`src/rtl/router_switch_nxn.sv`:
```
// N-port word-wide packet switch: header-addressed routing, round-robin grant per output,
// cut-through forwarding with no buffering, host-visible enable mask and pkt/drop counters.
module router_switch_nxn #(
  parameter int NUM_PORTS = 4,
  parameter int DATA_W    = 8,
  parameter int CNT_W     = 16
) (
  input  logic                          clock,
  input  logic                          reset,
  input  logic [NUM_PORTS-1:0]          in_valid,
  input  logic [NUM_PORTS-1:0]          in_sop,
  input  logic [NUM_PORTS-1:0]          in_eop,
  input  logic [NUM_PORTS*DATA_W-1:0]   in_data,
  output logic [NUM_PORTS-1:0]          in_ready,
  output logic [NUM_PORTS-1:0]          out_valid,
  output logic [NUM_PORTS-1:0]          out_sop,
  output logic [NUM_PORTS-1:0]          out_eop,
  output logic [NUM_PORTS*DATA_W-1:0]   out_data,
  input  logic [NUM_PORTS-1:0]          out_ready,
  input  logic                          host_wr_en,
  input  logic                          host_rd_en,
  input  logic [7:0]                    host_addr,
  input  logic [15:0]                   host_wdata,
  output logic [15:0]                   host_rdata,
  output logic                          host_rd_valid
);
  localparam int PW = $clog2(NUM_PORTS);

  typedef enum logic [1:0] {UNB = 2'd0, DRP = 2'd1, BND = 2'd2} in_st_e;

  in_st_e                          in_st   [NUM_PORTS];
  in_st_e                          in_st_n [NUM_PORTS];
  logic [NUM_PORTS-1:0]            busy, busy_n, mask, drop_inc, fwd, rel;
  logic [NUM_PORTS-1:0][PW-1:0]    own, own_n, rr, rr_n, dest;
  logic [NUM_PORTS-1:0][CNT_W-1:0] pkt_cnt, drop_cnt;
  logic [15:0]                     rd_val;
  logic [PW-1:0]                   idx;
  logic                            found;
  logic                            unused_wdata;

  assign unused_wdata = ^host_wdata;

  for (genvar i = 0; i < NUM_PORTS; i++) begin : g_dest
    assign dest[i] = in_data[i*DATA_W +: PW];
  end

  // fwd: beat moves through output k this cycle; rel: that beat is the eop
  always_comb begin
    fwd = '0;
    rel = '0;
    for (int k = 0; k < NUM_PORTS; k++) begin
      fwd[k] = busy[k] & in_valid[own[k]] & out_ready[k];
      rel[k] = fwd[k] & in_eop[own[k]];
    end
  end

  always_ff @(posedge clock) begin
    if (!reset) begin
      busy <= '0;
      own  <= '0;
      rr   <= '0;
      for (int i = 0; i < NUM_PORTS; i++) in_st[i] <= UNB;
    end else begin
      busy <= busy_n;
      own  <= own_n;
      rr   <= rr_n;
      for (int i = 0; i < NUM_PORTS; i++) in_st[i] <= in_st_n[i];
    end
  end

  always_comb begin
    busy_n   = busy;
    own_n    = own;
    rr_n     = rr;
    drop_inc = '0;
    idx      = '0;
    found    = 1'b0;
    for (int i = 0; i < NUM_PORTS; i++) in_st_n[i] = in_st[i];

    for (int k = 0; k < NUM_PORTS; k++) begin
      if (rel[k]) begin
        busy_n[k]         = 1'b0;
        rr_n[k]           = own[k] + PW'(1);
        in_st_n[own[k]]   = UNB;
      end
    end

    for (int i = 0; i < NUM_PORTS; i++) begin
      case (in_st[i])
        UNB: if (in_valid[i] && in_sop[i] && !mask[dest[i]]) begin
          drop_inc[i] = 1'b1;
          if (!in_eop[i]) in_st_n[i] = DRP;
        end
        DRP: if (in_valid[i] && in_eop[i]) in_st_n[i] = UNB;
        default: ;
      endcase
    end

    // grant only from IDLE, so a released output waits one cycle before re-granting
    for (int k = 0; k < NUM_PORTS; k++) begin
      found = 1'b0;
      if (!busy[k] && mask[k]) begin
        for (int j = 0; j < NUM_PORTS; j++) begin
          idx = rr[k] + PW'(j);
          if (!found && in_st[idx] == UNB && in_valid[idx] && in_sop[idx] &&
              dest[idx] == PW'(k)) begin
            found        = 1'b1;
            busy_n[k]    = 1'b1;
            own_n[k]     = idx;
            in_st_n[idx] = BND;
          end
        end
      end
    end
  end

  always_comb begin
    in_ready  = '0;
    out_valid = '0;
    out_sop   = '0;
    out_eop   = '0;
    out_data  = '0;
    if (reset) begin
      for (int i = 0; i < NUM_PORTS; i++)
        in_ready[i] = (in_st[i] == DRP) ||
                      (in_st[i] == UNB && !(in_valid[i] && in_sop[i] && mask[dest[i]]));
      for (int k = 0; k < NUM_PORTS; k++) begin
        if (busy[k]) begin
          out_valid[k]                  = in_valid[own[k]];
          out_sop[k]                    = in_sop[own[k]];
          out_eop[k]                    = in_eop[own[k]];
          out_data[k*DATA_W +: DATA_W]  = in_data[own[k]*DATA_W +: DATA_W];
          in_ready[own[k]]              = out_ready[k];
        end
      end
    end
  end

  // host-side clear beats a same-cycle increment
  always_ff @(posedge clock) begin
    if (!reset) begin
      pkt_cnt  <= '0;
      drop_cnt <= '0;
    end else begin
      for (int k = 0; k < NUM_PORTS; k++) begin
        if (host_wr_en && host_addr == 8'(16 + k))
          pkt_cnt[k] <= '0;
        else if (rel[k] && pkt_cnt[k] != '1)
          pkt_cnt[k] <= pkt_cnt[k] + 1'b1;
        if (host_wr_en && host_addr == 8'(32 + k))
          drop_cnt[k] <= '0;
        else if (drop_inc[k] && drop_cnt[k] != '1)
          drop_cnt[k] <= drop_cnt[k] + 1'b1;
      end
    end
  end

  always_comb begin
    rd_val = '0;
    if (host_addr == 8'h00) rd_val[NUM_PORTS-1:0] = mask;
    for (int k = 0; k < NUM_PORTS; k++) begin
      if (host_addr == 8'(16 + k)) rd_val[CNT_W-1:0] = pkt_cnt[k];
      if (host_addr == 8'(32 + k)) rd_val[CNT_W-1:0] = drop_cnt[k];
    end
  end

  always_ff @(posedge clock) begin
    if (!reset) begin
      mask          <= '1;
      host_rdata    <= '0;
      host_rd_valid <= 1'b0;
    end else begin
      if (host_wr_en && host_addr == 8'h00) mask <= host_wdata[NUM_PORTS-1:0];
      host_rd_valid <= host_rd_en;
      host_rdata    <= host_rd_en ? rd_val : 16'h0000;
    end
  end

endmodule

```
`config.mk`:
```
export PLATFORM = asap7
export DESIGN_NAME = router_switch_nxn
export DESIGN_NICKNAME = d
export VERILOG_FILES = /design/src/rtl/router_switch_nxn.sv
export SDC_FILE = /design/constraint.sdc
export NUM_CORES = 1
export LEC_CHECK = 0
export ABC_AREA = 1
export BUFFER_PORTS_ARGS = -buffer_cell BUFx2_ASAP7_75t_R
export CAP_MARGIN = 20
export CELL_PAD_IN_SITES_DETAIL_PLACEMENT = 0
export CELL_PAD_IN_SITES_GLOBAL_PLACEMENT = 1
export CORE_MARGIN = 1.2
export CORE_UTILIZATION = 45
export CORNER = TC
export DETAILED_ROUTE_END_ITERATION = 12
export MAX_ROUTING_LAYER = M5
export PLACE_DENSITY_LB_ADDON = 0.05
export SYNTH_ARGS = -nofsm -noshare
export SYNTH_HDL_FRONTEND = slang
export SYNTH_SLANG_ARGS = --single-unit
```
`constraint.sdc`:
```
# times in ps, capacitances in fF
create_clock -name clock -period 850 [get_ports clock]
set_input_delay 42.5 -clock clock [delete_from_list [all_inputs] [get_ports clock]]
set_output_delay 42.5 -clock clock [all_outputs]
set_load 1 [all_outputs]
```
==> results of run 1 <==
worst min path at each step:
stage | end | slack (ps)
2_1_floorplan | host_rd_valid | 51
3_3_place_gp | drop_cnt[50] | 53
3_5_place_dp | pkt_cnt[59] | 53
4_1_cts | mask[3] | 1
5_1_grt | host_rd_valid | 10
6_report | host_rd_valid | 15
placed cells by master, fill, tap and decap left out, types with 18 or more instances in the layout:
| cell type | instances |
|---|---|
| NOR2x2 | 22 |
| INVx2 | 32 |
| AO21x1 | 74 |
| OAI21x1 | 77 |
| AOI221x1 | 23 |
| AO22x1 | 89 |
| BUFx2 | 135 |
| NOR2x1 | 220 |
| AO32x1 | 21 |
| NAND2x1 | 218 |
| AOI21x1 | 115 |
| INVx1 | 283 |
| OR3x1 | 29 |
| NAND3x1 | 61 |
| AND2x2 | 69 |
| AOI22x1 | 20 |
| OA21x2 | 112 |
| NAND2x2 | 18 |
| NOR3x1 | 32 |
| AND3x1 | 101 |
| OA211x2 | 18 |
| DFFHQNx1 | 185 |
worst register-to-register path: stages, from the launching register on:
cell and delay, ps:
DFFHQNx1 143, BUFx3 68, INVx2 31, NAND3x1 29, NOR2x1 18, NOR2x1 18, NOR2x1 16, NOR2x2 22
NOR2x2 22, AO21x1 28, AOI21x1 14, AOI21x1 16, NOR2x1 22, INVx2 13, NOR2x2 10
sequential cells by signal, summed over array words and instances (netlist names), named ones only:
signal         count
mask               4
drop_cnt          64
own                8
host_rdata        16
in_st              8
pkt_cnt           64
rr                 8
busy               4
host_rd_valid      1
what timing repair did:
item                       in CTS  in global routing
setup buffers                   0                  0
hold endpoints to repair        2                  4
hold buffers                    2                  4
setup endpoints to repair       0                  0
layout make-up:
| type | count | area share (%) |
|---|---|---|
| multi-input cells | 1405 | 62.5 |
| flip-flops and latches | 185 | 21.9 |
| inverters | 322 | 6.03 |
| repair buffers | 139 | 4.17 |
| clock buffers | 24 | 2.80 |
| well taps | 166 | 1.97 |
| clock inverters | 7 | 0.581 |
cells by family (layout without fill, tap and decap cells):
kind of cell	count (synthesis)	count (layout)
AO/OA/AOI/OAI	577	577
flip-flops	185	185
AND/OR/NAND/NOR	814	814
buffers and inverters	411	492
XOR/XNOR	14	14
power by group:
group,leakage (uW),internal (uW),switching [uW],total (uW)
Combinational,0.165,59.9,109,169
Clock,0.0118,178,118,295
Sequential,0.0405,267,9.24,276
per-stage QoR:
stage / hold WS (ps) / total power (uW) / worst slack [ps]
floorplan: 51.1 / 423 / 507
finish: 15.0 / 740 / 364
global route: 10.2 / 758 / 344
detailed placement: 53.4 / 451 / 364
global placement: 52.7 / 450 / 366
CTS: 1.09 / 741 / 365
metal layers:
metal  share of wire [%]  vias to the layer above  global-route usage [%]
M7                     0                        -                       -
M6                     0                        0                       -
M5                   1.7                        0                    1.87
M4                   7.0                       96                    2.53
M3                    51                      865                    26.6
M2                    40                     9990                    28.0
M1                     -                     6839                       -
==> metrics.md, run 1 <==
| Metric | Value |
|---|---|
| Status | `completed` |
| Ys async rst share | `0%` |
| Synth top cells by count | `INVx1 (284), NOR2x1 (220), NAND2x1 (218), DFFHQNx1 (185), AOI21x1 (115)` |
| Total length of routed M3 wires | `3300 um` |
| Crit path DAT | `550 ps` |
| Hpwl dp | `4910 um` |
| RR Endpoint | `in_st[3][0]` |
| Top Ports | `141` |
| Post-route design area | `246 um2` |
| Cells along the critical path | `BUFx3 -> INVx2 -> NAND3x1 -> NOR2x1 -> NOR2x1 -> NOR2x1 -> NOR2x2 -> NOR2x2 -> AO21x1 -> AOI21x1 -> AOI21x1 -> NOR2x1 -> INVx2 -> NOR2x2` |
| Fmax | `2.06 GHz` |
| Req. time, crit path | `915 ps` |
| Hold_sp | `host_rd_en` |
| Fin cells | `2,248` |
| Starting Density | `45.7%` |
| Vias | `17,790` |
| Reg2Reg Setup Slack | `364 ps` |
| Worst r2r src | `rr[2]` |
| Pleak | `0.218 uW` |
| Top delay family on crit path | `simple AND/OR/NAND/NOR gates` |
| WP buf/inv | `3` |
| CP max FO | `21` |
| Setup violation total in the final timing report | `0` |
| Multi-input logic area | `154 um2` |
| Crit path depth | `14` |
| Row count | `83` |
| Inst Count DP | `2,211` |
| Largest family of logic cells by synthesized area | `simple AND/OR/NAND/NOR gates` |
| RSZ-0062 raised after global routing | `false` |
| Seq. cell area | `53.9 um2` |
| Vias in the first global route | `15,809` |
| XOR/XNOR share of the synthesized area | `0.984%` |
| Yosys warns | `1` |
| CP endpoint | `in_st[3][0]` |
| GRT Util Overall | `15.9%` |
| Placer Congestion | `0.681` |
| Seq cells post-synth | `185` |
| Worst Hold Class | `input port to flip-flop` |
| Synth unique cells | `46` |
| Final nets | `2,146` |
| Max VDD drop | `1.41 mV` |
| Layout cell share with drive strength beyond 1 | `23.3%` |
| Post-Syn Area per Cell | `0.116 um2` |
| TritonCTS clock tree | `built` |
| Die Area | `628 um2` |
| Max_cap viols | `0` |
| PortBufs | `128` |
| Final Slew Violations | `0` |
| Core Box Area | `506 um2` |
| Ys flop type | `DFFHQNx1` |
| Sequential share of the synthesized area | `23.3%` |
| Syn Nets | `2,077` |
| Clock sinks | `185` |
| M2 WL | `2560 um` |
| Clock skew | `9.58 ps` |
| Compound-Gate Fraction of Synth Area | `29.6%` |
| Num CTS Buffers | `17` |
| Critical Path Start Type | `flip-flop` |
| Final hold violations | `0` |
| Top cell type's share of synthesized area | `23.3%` |
| Routed wire length | `6410 um` |
| Critical path capture point type | `flip-flop` |
| Routed len/inst | `2.85 um` |
| Area Growth Syn to Fin | `6.34%` |
| Synth top area cells | `DFFHQNx1 (23%), NOR2x1 (8.3%), NAND2x1 (8.2%)` |
| Area post-placement | `237 um2` |
| Cell taking the most area after synthesis | `DFFHQNx1` |
| Post-cts repair resize count | `0` |
| Sum Neg Setup Slack | `0 ps` |
| Via density | `7.91` |
| M4 routed WL | `450 um` |
| Synthesized instance count | `2,001` |
| First-pass GRT wire length | `9340 um` |
| P per Cell Area | `3010 nW/um2` |
| Fraction of the mapped netlist area in adder cells | `0%` |
| Fin crit period | `486 ps` |
| Die Wd | `25.1 um` |
| Most frequent cell after synthesis | `INVx1` |
| Fin crit share | `57.1%` |
| Crit. Startpoint | `rr[2]` |
| Worst path max stage delay | `143 ps` |
| Largest net degree at the start of global routing | `27` |
| Worst Reg-to-Reg Cells | `14` |
| Antenna viol nets, final | `0` |
| Post-Syn Area | `231 um2` |
| Clock transition at path regs | `15 ps` |
| Finished Core Util | `48.6%` |
| Hold Crit Depth | `4` |
| CTS Root Cell | `BUFx8` |
| # DRC | `0` |
| Htree depth | `4` |
| Clock latency on the worst-skew pair | `84 ps` |
| Clk buf depth | `2` |
| Setup CP Type | `flip-flop to flip-flop` |
| Actual slew at the worst max-slew pin | `223 ps` |
| Drt first pass iters | `4` |
| Most Frequent Cell on Critical Path | `NOR2x1` |
| Die Ht | `25.1 um` |
| Total gr overflow | `0` |
| # diodes | `0` |
| Slew HR | `30.4%` |
| Simple-gate portion of the synthesized area | `35.8%` |
| Slowest CP cell | `DFFHQNx1` |
| DR iter-0 viols | `284` |
| Fillers | `2,722` |
(Power assumes the default switching activity.)
==> run 2: changes to the inputs <==
==> constraint.sdc (replaced) <==
# times in ps, capacitances in fF
create_clock -name clock -period 450 [get_ports clock]
set_input_delay 22.5 -clock clock [delete_from_list [all_inputs] [get_ports clock]]
set_output_delay 22.5 -clock clock [all_outputs]
set_load 1 [all_outputs]
==> metrics.md, run 2 (synthesis gave the netlist of run 1 again) <==
| Metric | Value |
|---|---|
| Die Wd | `25.1 um (unchanged)` |
| Multi-input logic area | `154 um2 (unchanged)` |
| Area post-placement | `241 um2 (was 237 um2)` |
| Max_cap viols | `0 (unchanged)` |
| Fin Hold WS | `4.34 ps (was 15.0 ps)` |
| Layout cell share with drive strength beyond 1 | `25.2% (was 23.3%)` |
| Hpwl dp | `5040 um (was 4910 um)` |
| Die Ht | `25.1 um (unchanged)` |
| Worst Hold Class | `input port to flip-flop (unchanged)` |
| Seq. cell area | `53.9 um2 (unchanged)` |
| Htree depth | `4 (unchanged)` |
| Finished Core Util | `49.6% (was 48.6%)` |
| Routed len/inst | `2.79 um (was 2.85 um)` |
| Final nets | `2,196 (was 2,146)` |
| RSZ-0062 raised after global routing | `false (unchanged)` |
| CTS Root Cell | `BUFx8 (unchanged)` |
| # DRC | `0 (unchanged)` |
| Slowest CP cell | `DFFHQNx1 (unchanged)` |
| Routed wire length | `6410 um (about the same)` |
| Placer Congestion | `0.681 (about the same)` |
| Fin crit share | `88.8% (was 57.1%)` |
| Post-CTS setup buffers | `0 (unchanged)` |
| TritonCTS clock tree | `built (unchanged)` |
| Drt first pass iters | `4 (unchanged)` |
| Crit path DAT | `466 ps (was 550 ps)` |
| Final hold violations | `0 (unchanged)` |
| Via density | `7.83 (was 7.91)` |
| Antenna viol nets, final | `0 (unchanged)` |
| Req. time, crit path | `516 ps (was 915 ps)` |
| Clk buf depth | `2 (unchanged)` |
| Num CTS Buffers | `17 (unchanged)` |
| Slew HR | `44.1% (was 30.4%)` |
| Post-cts repair resize count | `0 (unchanged)` |
| Sum Neg Setup Slack | `0 ps (unchanged)` |
| Pleak | `0.226 uW (was 0.218 uW)` |
| Fmax | `2.50 GHz (was 2.06 GHz)` |
| Clock latency on the worst-skew pair | `84 ps (about the same)` |
| Actual slew at the worst max-slew pin | `179 ps (was 223 ps)` |
| DR iter-0 viols | `286 (was 284)` |
| CP max FO | `10 (was 21)` |
| Top Ports | `141 (unchanged)` |
| Clock skew | `8.17 ps (was 9.58 ps)` |
| Top Registers | `drop_cnt x64, pkt_cnt x64, host_rdata x16 (unchanged)` |
| Setup CP Type | `flip-flop to flip-flop (unchanged)` |
| Starting Density | `45.7% (unchanged)` |
| Vias | `18,012 (was 17,790)` |
| Post-route design area | `251 um2 (was 246 um2)` |
| GRT Util Overall | `15.8% (was 15.9%)` |
| Leading cell type in the layout, fill and taps excluded | `INVx1 (unchanged)` |
| Status | `completed (unchanged)` |
| Final Slew Violations | `0 (unchanged)` |
| Vias in the first global route | `15,978 (was 15,809)` |
| Setup violation total in the final timing report | `0 (unchanged)` |
| Total gr overflow | `0 (unchanged)` |
| PortBufs | `128 (unchanged)` |
| P per Cell Area | `5600 nW/um2 (was 3010 nW/um2)` |
| Cells along the critical path | `NOR2x2 -> INVx4 -> NAND2x2 -> AOI21x1 -> NOR2x1 -> AOI21x1 -> NOR2x2 -> NAND2x2 -> NOR2x1 -> NOR2x1 -> OAI21x1 -> NAND2x1 -> NAND2x1 -> NOR2x2 (was BUFx3 -> INVx2 -> NAND3x1 -> NOR2x1 -> NOR2x1 -> NOR2x1 -> NOR2x2 -> NOR2x2 -> AO21x1 -> AOI21x1 -> AOI21x1 -> NOR2x1 -> INVx2 -> NOR2x2)` |
| Core Box Area | `506 um2 (unchanged)` |
| Commonest cells after routing, fill and taps aside | `INVx1 (283), NOR2x1 (220), NAND2x1 (218) (unchanged)` |
| Critical path capture point type | `flip-flop (unchanged)` |
| Clock transition at path regs | `16 ps (was 15 ps)` |
| Row count | `83 (unchanged)` |
| Fin crit period | `400 ps (was 486 ps)` |
| Clock sinks | `185 (unchanged)` |
| Critical Path Start Type | `flip-flop (unchanged)` |
| First-pass GRT wire length | `9300 um (was 9340 um)` |
| Area Growth Syn to Fin | `8.51% (was 6.34%)` |
| Worst path max stage delay | `91 ps (was 143 ps)` |
| Largest net degree at the start of global routing | `32 (was 27)` |
| Fillers | `2,782 (was 2,722)` |
| CTS Hold Buffers Added | `11 (was 2)` |
| Die Area | `628 um2 (unchanged)` |
| Max VDD drop | `2.75 mV (was 1.41 mV)` |
| # diodes | `0 (unchanged)` |
## run 2: changes by cell type in the layout (fill, tap and decap cells not counted)
cell,previous run,this run
BUFx4f,2,0
CKINVDCx8,0,1
INVx8,0,1
INVx5,2,4
CKINVDCx5p33,1,3
BUFx6f,1,4
INVx6,2,1
BUFx10,2,0
BUFx3,4,46
BUFx2,135,140
## run 2: final cells by class
type / count / share of cell area [%]
Clock inverter: 12 / 1.05
Multi-Input combinational cell: 1405 / 61.2
Tap cell: 166 / 1.93
Clock buffer: 20 / 2.49
Sequential cell: 185 / 21.5
Timing Repair Buffer: 189 / 5.87
Inverter: 322 / 5.91
## run 2: worst max-delay path: cells and delay by family (launching register included)
family / cells / cell delay (ps)
AND/OR/NAND/NOR: 10 / 204
flip-flops: 1 / 91
AO/OA/AOI/OAI: 3 / 65
buffers and inverters: 1 / 19
## run 2: routing by layer
metal / vias to the layer above / wire, um / global-route usage (%)
M5: 0 / 156 / 2.35
M2: 10052 / 2520 / 27.2
M3: 903 / 3250 / 26.2
M7: - / 0 / -
M6: 0 / 0 / -
M1: 6941 / - / -
M4: 116 / 476 / 2.89
## run 2: per-stage QoR
step	setup slack, ps	total power (uW)	cells
final	50.5	1410	2299
after global routing	35.9	1440	2299
after CTS	54.1	1410	2299
after detailed placement	54.9	861	2256
after global placement	56.8	861	2256
after floorplan	107	799	2001
## run 2: where the power goes
group,internal (uW),switching (uW)
registers,503,12.9
clock network,317,238
logic,121,212
total,942,463
## run 2: worst paths after layout
path	cells past startpoint	from	slack, ps	endpoint
min	4	in_eop[0]	4	in_st[0][0]
min reg2reg	1	drop_cnt[50]	53	drop_cnt[50]
max reg2reg	14	rr[6]	50	in_st[2][0]
max	14	rr[6]	50	in_st[2][0]
==> run 3: changes to the inputs <==
--- a/config.mk
+++ b/config.mk
@@ -10,6 +10,7 @@
 export CAP_MARGIN = 20
 export CELL_PAD_IN_SITES_DETAIL_PLACEMENT = 0
 export CELL_PAD_IN_SITES_GLOBAL_PLACEMENT = 1
+export CORE_ASPECT_RATIO = 2
 export CORE_MARGIN = 1.2
 export CORE_UTILIZATION = 45
 export CORNER = TC
==> metrics.md, run 3 (synthesis gave the netlist of run 1 again) <==
| Metric | Value |
|---|---|
| Routed len/inst | `2.97 um (was 2.79 um)` |
| Post-placement setup slack | `42.5 ps (was 54.9 ps)` |
| Clock skew | `12.4 ps (was 8.17 ps)` |
| Final hold violations | `0 (unchanged)` |
| Logic pwr share | `24.2% (was 23.8%)` |
| Largest net degree at the start of global routing | `32 (unchanged)` |
| Hpwl dp | `5840 um (was 5040 um)` |
| Antenna viol nets, final | `0 (unchanged)` |
| Num CTS Buffers | `17 (unchanged)` |
| Leading cell type in the layout, fill and taps excluded | `INVx1 (unchanged)` |
| Post-route design area | `253 um2 (was 251 um2)` |
| Sum Neg Setup Slack | `0 ps (unchanged)` |
| Most Frequent Cell on Critical Path | `NOR2x1` |
| Clk network pwr share | `38.9% (was 39.5%)` |
| Max_cap viols | `0 (unchanged)` |
| CP endpoint | `in_st[2][0] (unchanged)` |
| Seq. cell area | `53.9 um2 (unchanged)` |
| Clock sinks | `185 (unchanged)` |
| Multi-input logic area | `154 um2 (unchanged)` |
| Fin crit period | `417 ps (was 400 ps)` |
| Starting Density | `45.4% (was 45.7%)` |
| Die Wd | `18.4 um (was 25.1 um)` |
| Fillers | `2,895 (was 2,782)` |
| GRT Util Overall | `17.1% (was 15.8%)` |
| RR Endpoint | `in_st[2][0] (unchanged)` |
| CTS Root Cell | `BUFx8 (unchanged)` |
| Placer Congestion | `0.686 (was 0.681)` |
| Slew HR | `42.4% (was 44.1%)` |
| Max VDD drop | `3.59 mV (was 2.75 mV)` |
| Setup CP Type | `flip-flop to flip-flop (unchanged)` |
| Sequential Power Share | `36.9% (was 36.7%)` |
| Vias in the first global route | `16,805 (was 15,978)` |
| DR iter-0 viols | `276 (was 286)` |
| Critical Path Start Type | `flip-flop (unchanged)` |
| Fin crit share | `92.7% (was 88.8%)` |
| Row count | `118 (was 83)` |
| Critical path capture point type | `flip-flop (unchanged)` |
| Status | `completed (unchanged)` |
| Area post-placement | `244 um2 (was 241 um2)` |
| P per Cell Area | `5530 nW/um2 (was 5600 nW/um2)` |
| Layout cell share with drive strength beyond 1 | `25.4% (was 25.2%)` |
| Die Ht | `34.5 um (was 25.1 um)` |
| # diodes | `0 (unchanged)` |
| Worst Reg-to-Reg Cells | `14 (unchanged)` |
| Final Slew Violations | `0 (unchanged)` |
| Worst path max stage delay | `83 ps (was 91 ps)` |
| Finished Core Util | `49.7% (was 49.6%)` |
| CTS Hold Buffers Added | `11 (unchanged)` |
| M2 WL | `2140 um (was 2520 um)` |
| RSZ-0062 raised after global routing | `false (unchanged)` |
| # DRC | `0 (unchanged)` |
| Htree depth | `4 (unchanged)` |
| Clock latency on the worst-skew pair | `86 ps (was 84 ps)` |
| Clock transition at path regs | `17 ps (was 16 ps)` |
| Routed wire length | `7040 um (was 6410 um)` |
| Post-CTS setup buffers | `0 (unchanged)` |
| Vias | `17,885 (was 18,012)` |
| Setup WS post-layout | `33.0 ps (was 50.5 ps)` |
| Fmax | `2.40 GHz (was 2.50 GHz)` |
| Switching power | `490 uW (was 463 uW)` |
| Worst Hold Class | `input port to flip-flop (unchanged)` |
| Cells along the critical path | `BUFx3 -> NOR2x1 -> OAI21x1 -> NAND2x1 -> NOR2x1 -> NAND3x1 -> INVx2 -> NAND2x2 -> NOR2x1 -> NOR2x1 -> OAI21x1 -> NAND2x1 -> NAND2x1 -> NOR2x2 (was NOR2x2 -> INVx4 -> NAND2x2 -> AOI21x1 -> NOR2x1 -> AOI21x1 -> NOR2x2 -> NAND2x2 -> NOR2x1 -> NOR2x1 -> OAI21x1 -> NAND2x1 -> NAND2x1 -> NOR2x2)` |
| Top Registers | `drop_cnt x64, pkt_cnt x64, host_rdata x16 (unchanged)` |
| Crit path DAT | `482 ps (was 466 ps)` |
| PortBufs | `128 (unchanged)` |
| Commonest cells after routing, fill and taps aside | `INVx1 (283), NOR2x1 (220), NAND2x1 (218) (unchanged)` |
| CP max FO | `15 (was 10)` |
| Setup violation total in the final timing report | `0 (unchanged)` |
| Total length of routed M3 wires | `4290 um (was 3250 um)` |
| Core Box Area | `509 um2 (was 506 um2)` |
| First-pass GRT wire length | `10,100 um (was 9300 um)` |
| Crit. Startpoint | `rr[6] (unchanged)` |
| Top Ports | `141 (unchanged)` |
| Clk buf depth | `2 (unchanged)` |
| Worst r2r src | `rr[6] (unchanged)` |
| Area Growth Syn to Fin | `9.54% (was 8.51%)` |
| Total gr overflow | `0 (unchanged)` |
| Drt first pass iters | `4 (unchanged)` |
| Die Area | `635 um2 (was 628 um2)` |
| M4 routed WL | `268 um (was 476 um)` |
| Slowest CP cell | `DFFHQNx1 (unchanged)` |
| Final nets | `2,201 (was 2,196)` |
| Switching portion of total power | `35.0% (was 33.0%)` |
| Reg2Reg Setup Slack | `33 ps (was 50 ps)` |
| Via density | `7.53 (was 7.83)` |
| TritonCTS clock tree | `built (unchanged)` |
| Pleak | `0.226 uW (about the same)` |
| Pint | `909 uW (was 942 uW)` |
| Actual slew at the worst max-slew pin | `184 ps (was 179 ps)` |
| Post-cts repair resize count | `0 (unchanged)` |
| Req. time, crit path | `515 ps (was 516 ps)` |
| Total power | `1400 uW (was 1410 uW)` |
-- run 3: worst min-delay path by stage --
stage / depth (start not counted) / to / startpoint
floorplan: 1 / host_rd_valid / host_rd_en
global placement: 2 / host_rd_valid / host_rd_en
detailed placement: 2 / host_rd_valid / host_rd_en
CTS: 5 / busy[3] / out_ready[3]
global route: 5 / busy[3] / out_ready[3]
finish: 5 / busy[3] / out_ready[3]
-- run 3: cell type report --
cell class / instances / share of cell area [%]
clock buffer: 18 / 2.14
clock inverter: 14 / 1.37
inverter: 322 / 5.85
multi-input combinational: 1405 / 60.7
sequential: 185 / 21.3
tap: 236 / 2.72
timing repair buffer: 194 / 5.95
-- run 3: critical path: cells and delay by family, from the launching register on --
family	cells	cell delay [ps]
simple gates	10	193
flops	1	83
compound gates	2	36
buf+inv	2	71
-- run 3: metrics by stage --
| stage | hold slack (ps) | cells |
|---|---|---|
| after CTS | 0.963 | 2374 |
| after floorplan | 31.1 | 2001 |
| after detailed placement | 49.1 | 2331 |
| final | 1.48 | 2374 |
| after global routing | 2.23 | 2374 |
| after global placement | 49.3 | 2331 |
-- run 3: power by group through the flow --
stage	Sequential, uW	Clock, uW	Combinational [uW]
floorplan	528	0	271
global placement	533	0	333
detailed placement	533	0	334
CTS	517	548	337
global route	516	564	350
finish	517	544	338
-- run 3: layer usage --
metal	share of wire, %	GRT usage [%]	vias to the layer above
M1	-	-	6950
M2	30	22.0	10045
M3	61	34.3	720
M4	3.8	1.49	170
M5	4.8	4.23	0
M6	0	-	0
M7	0	-	-
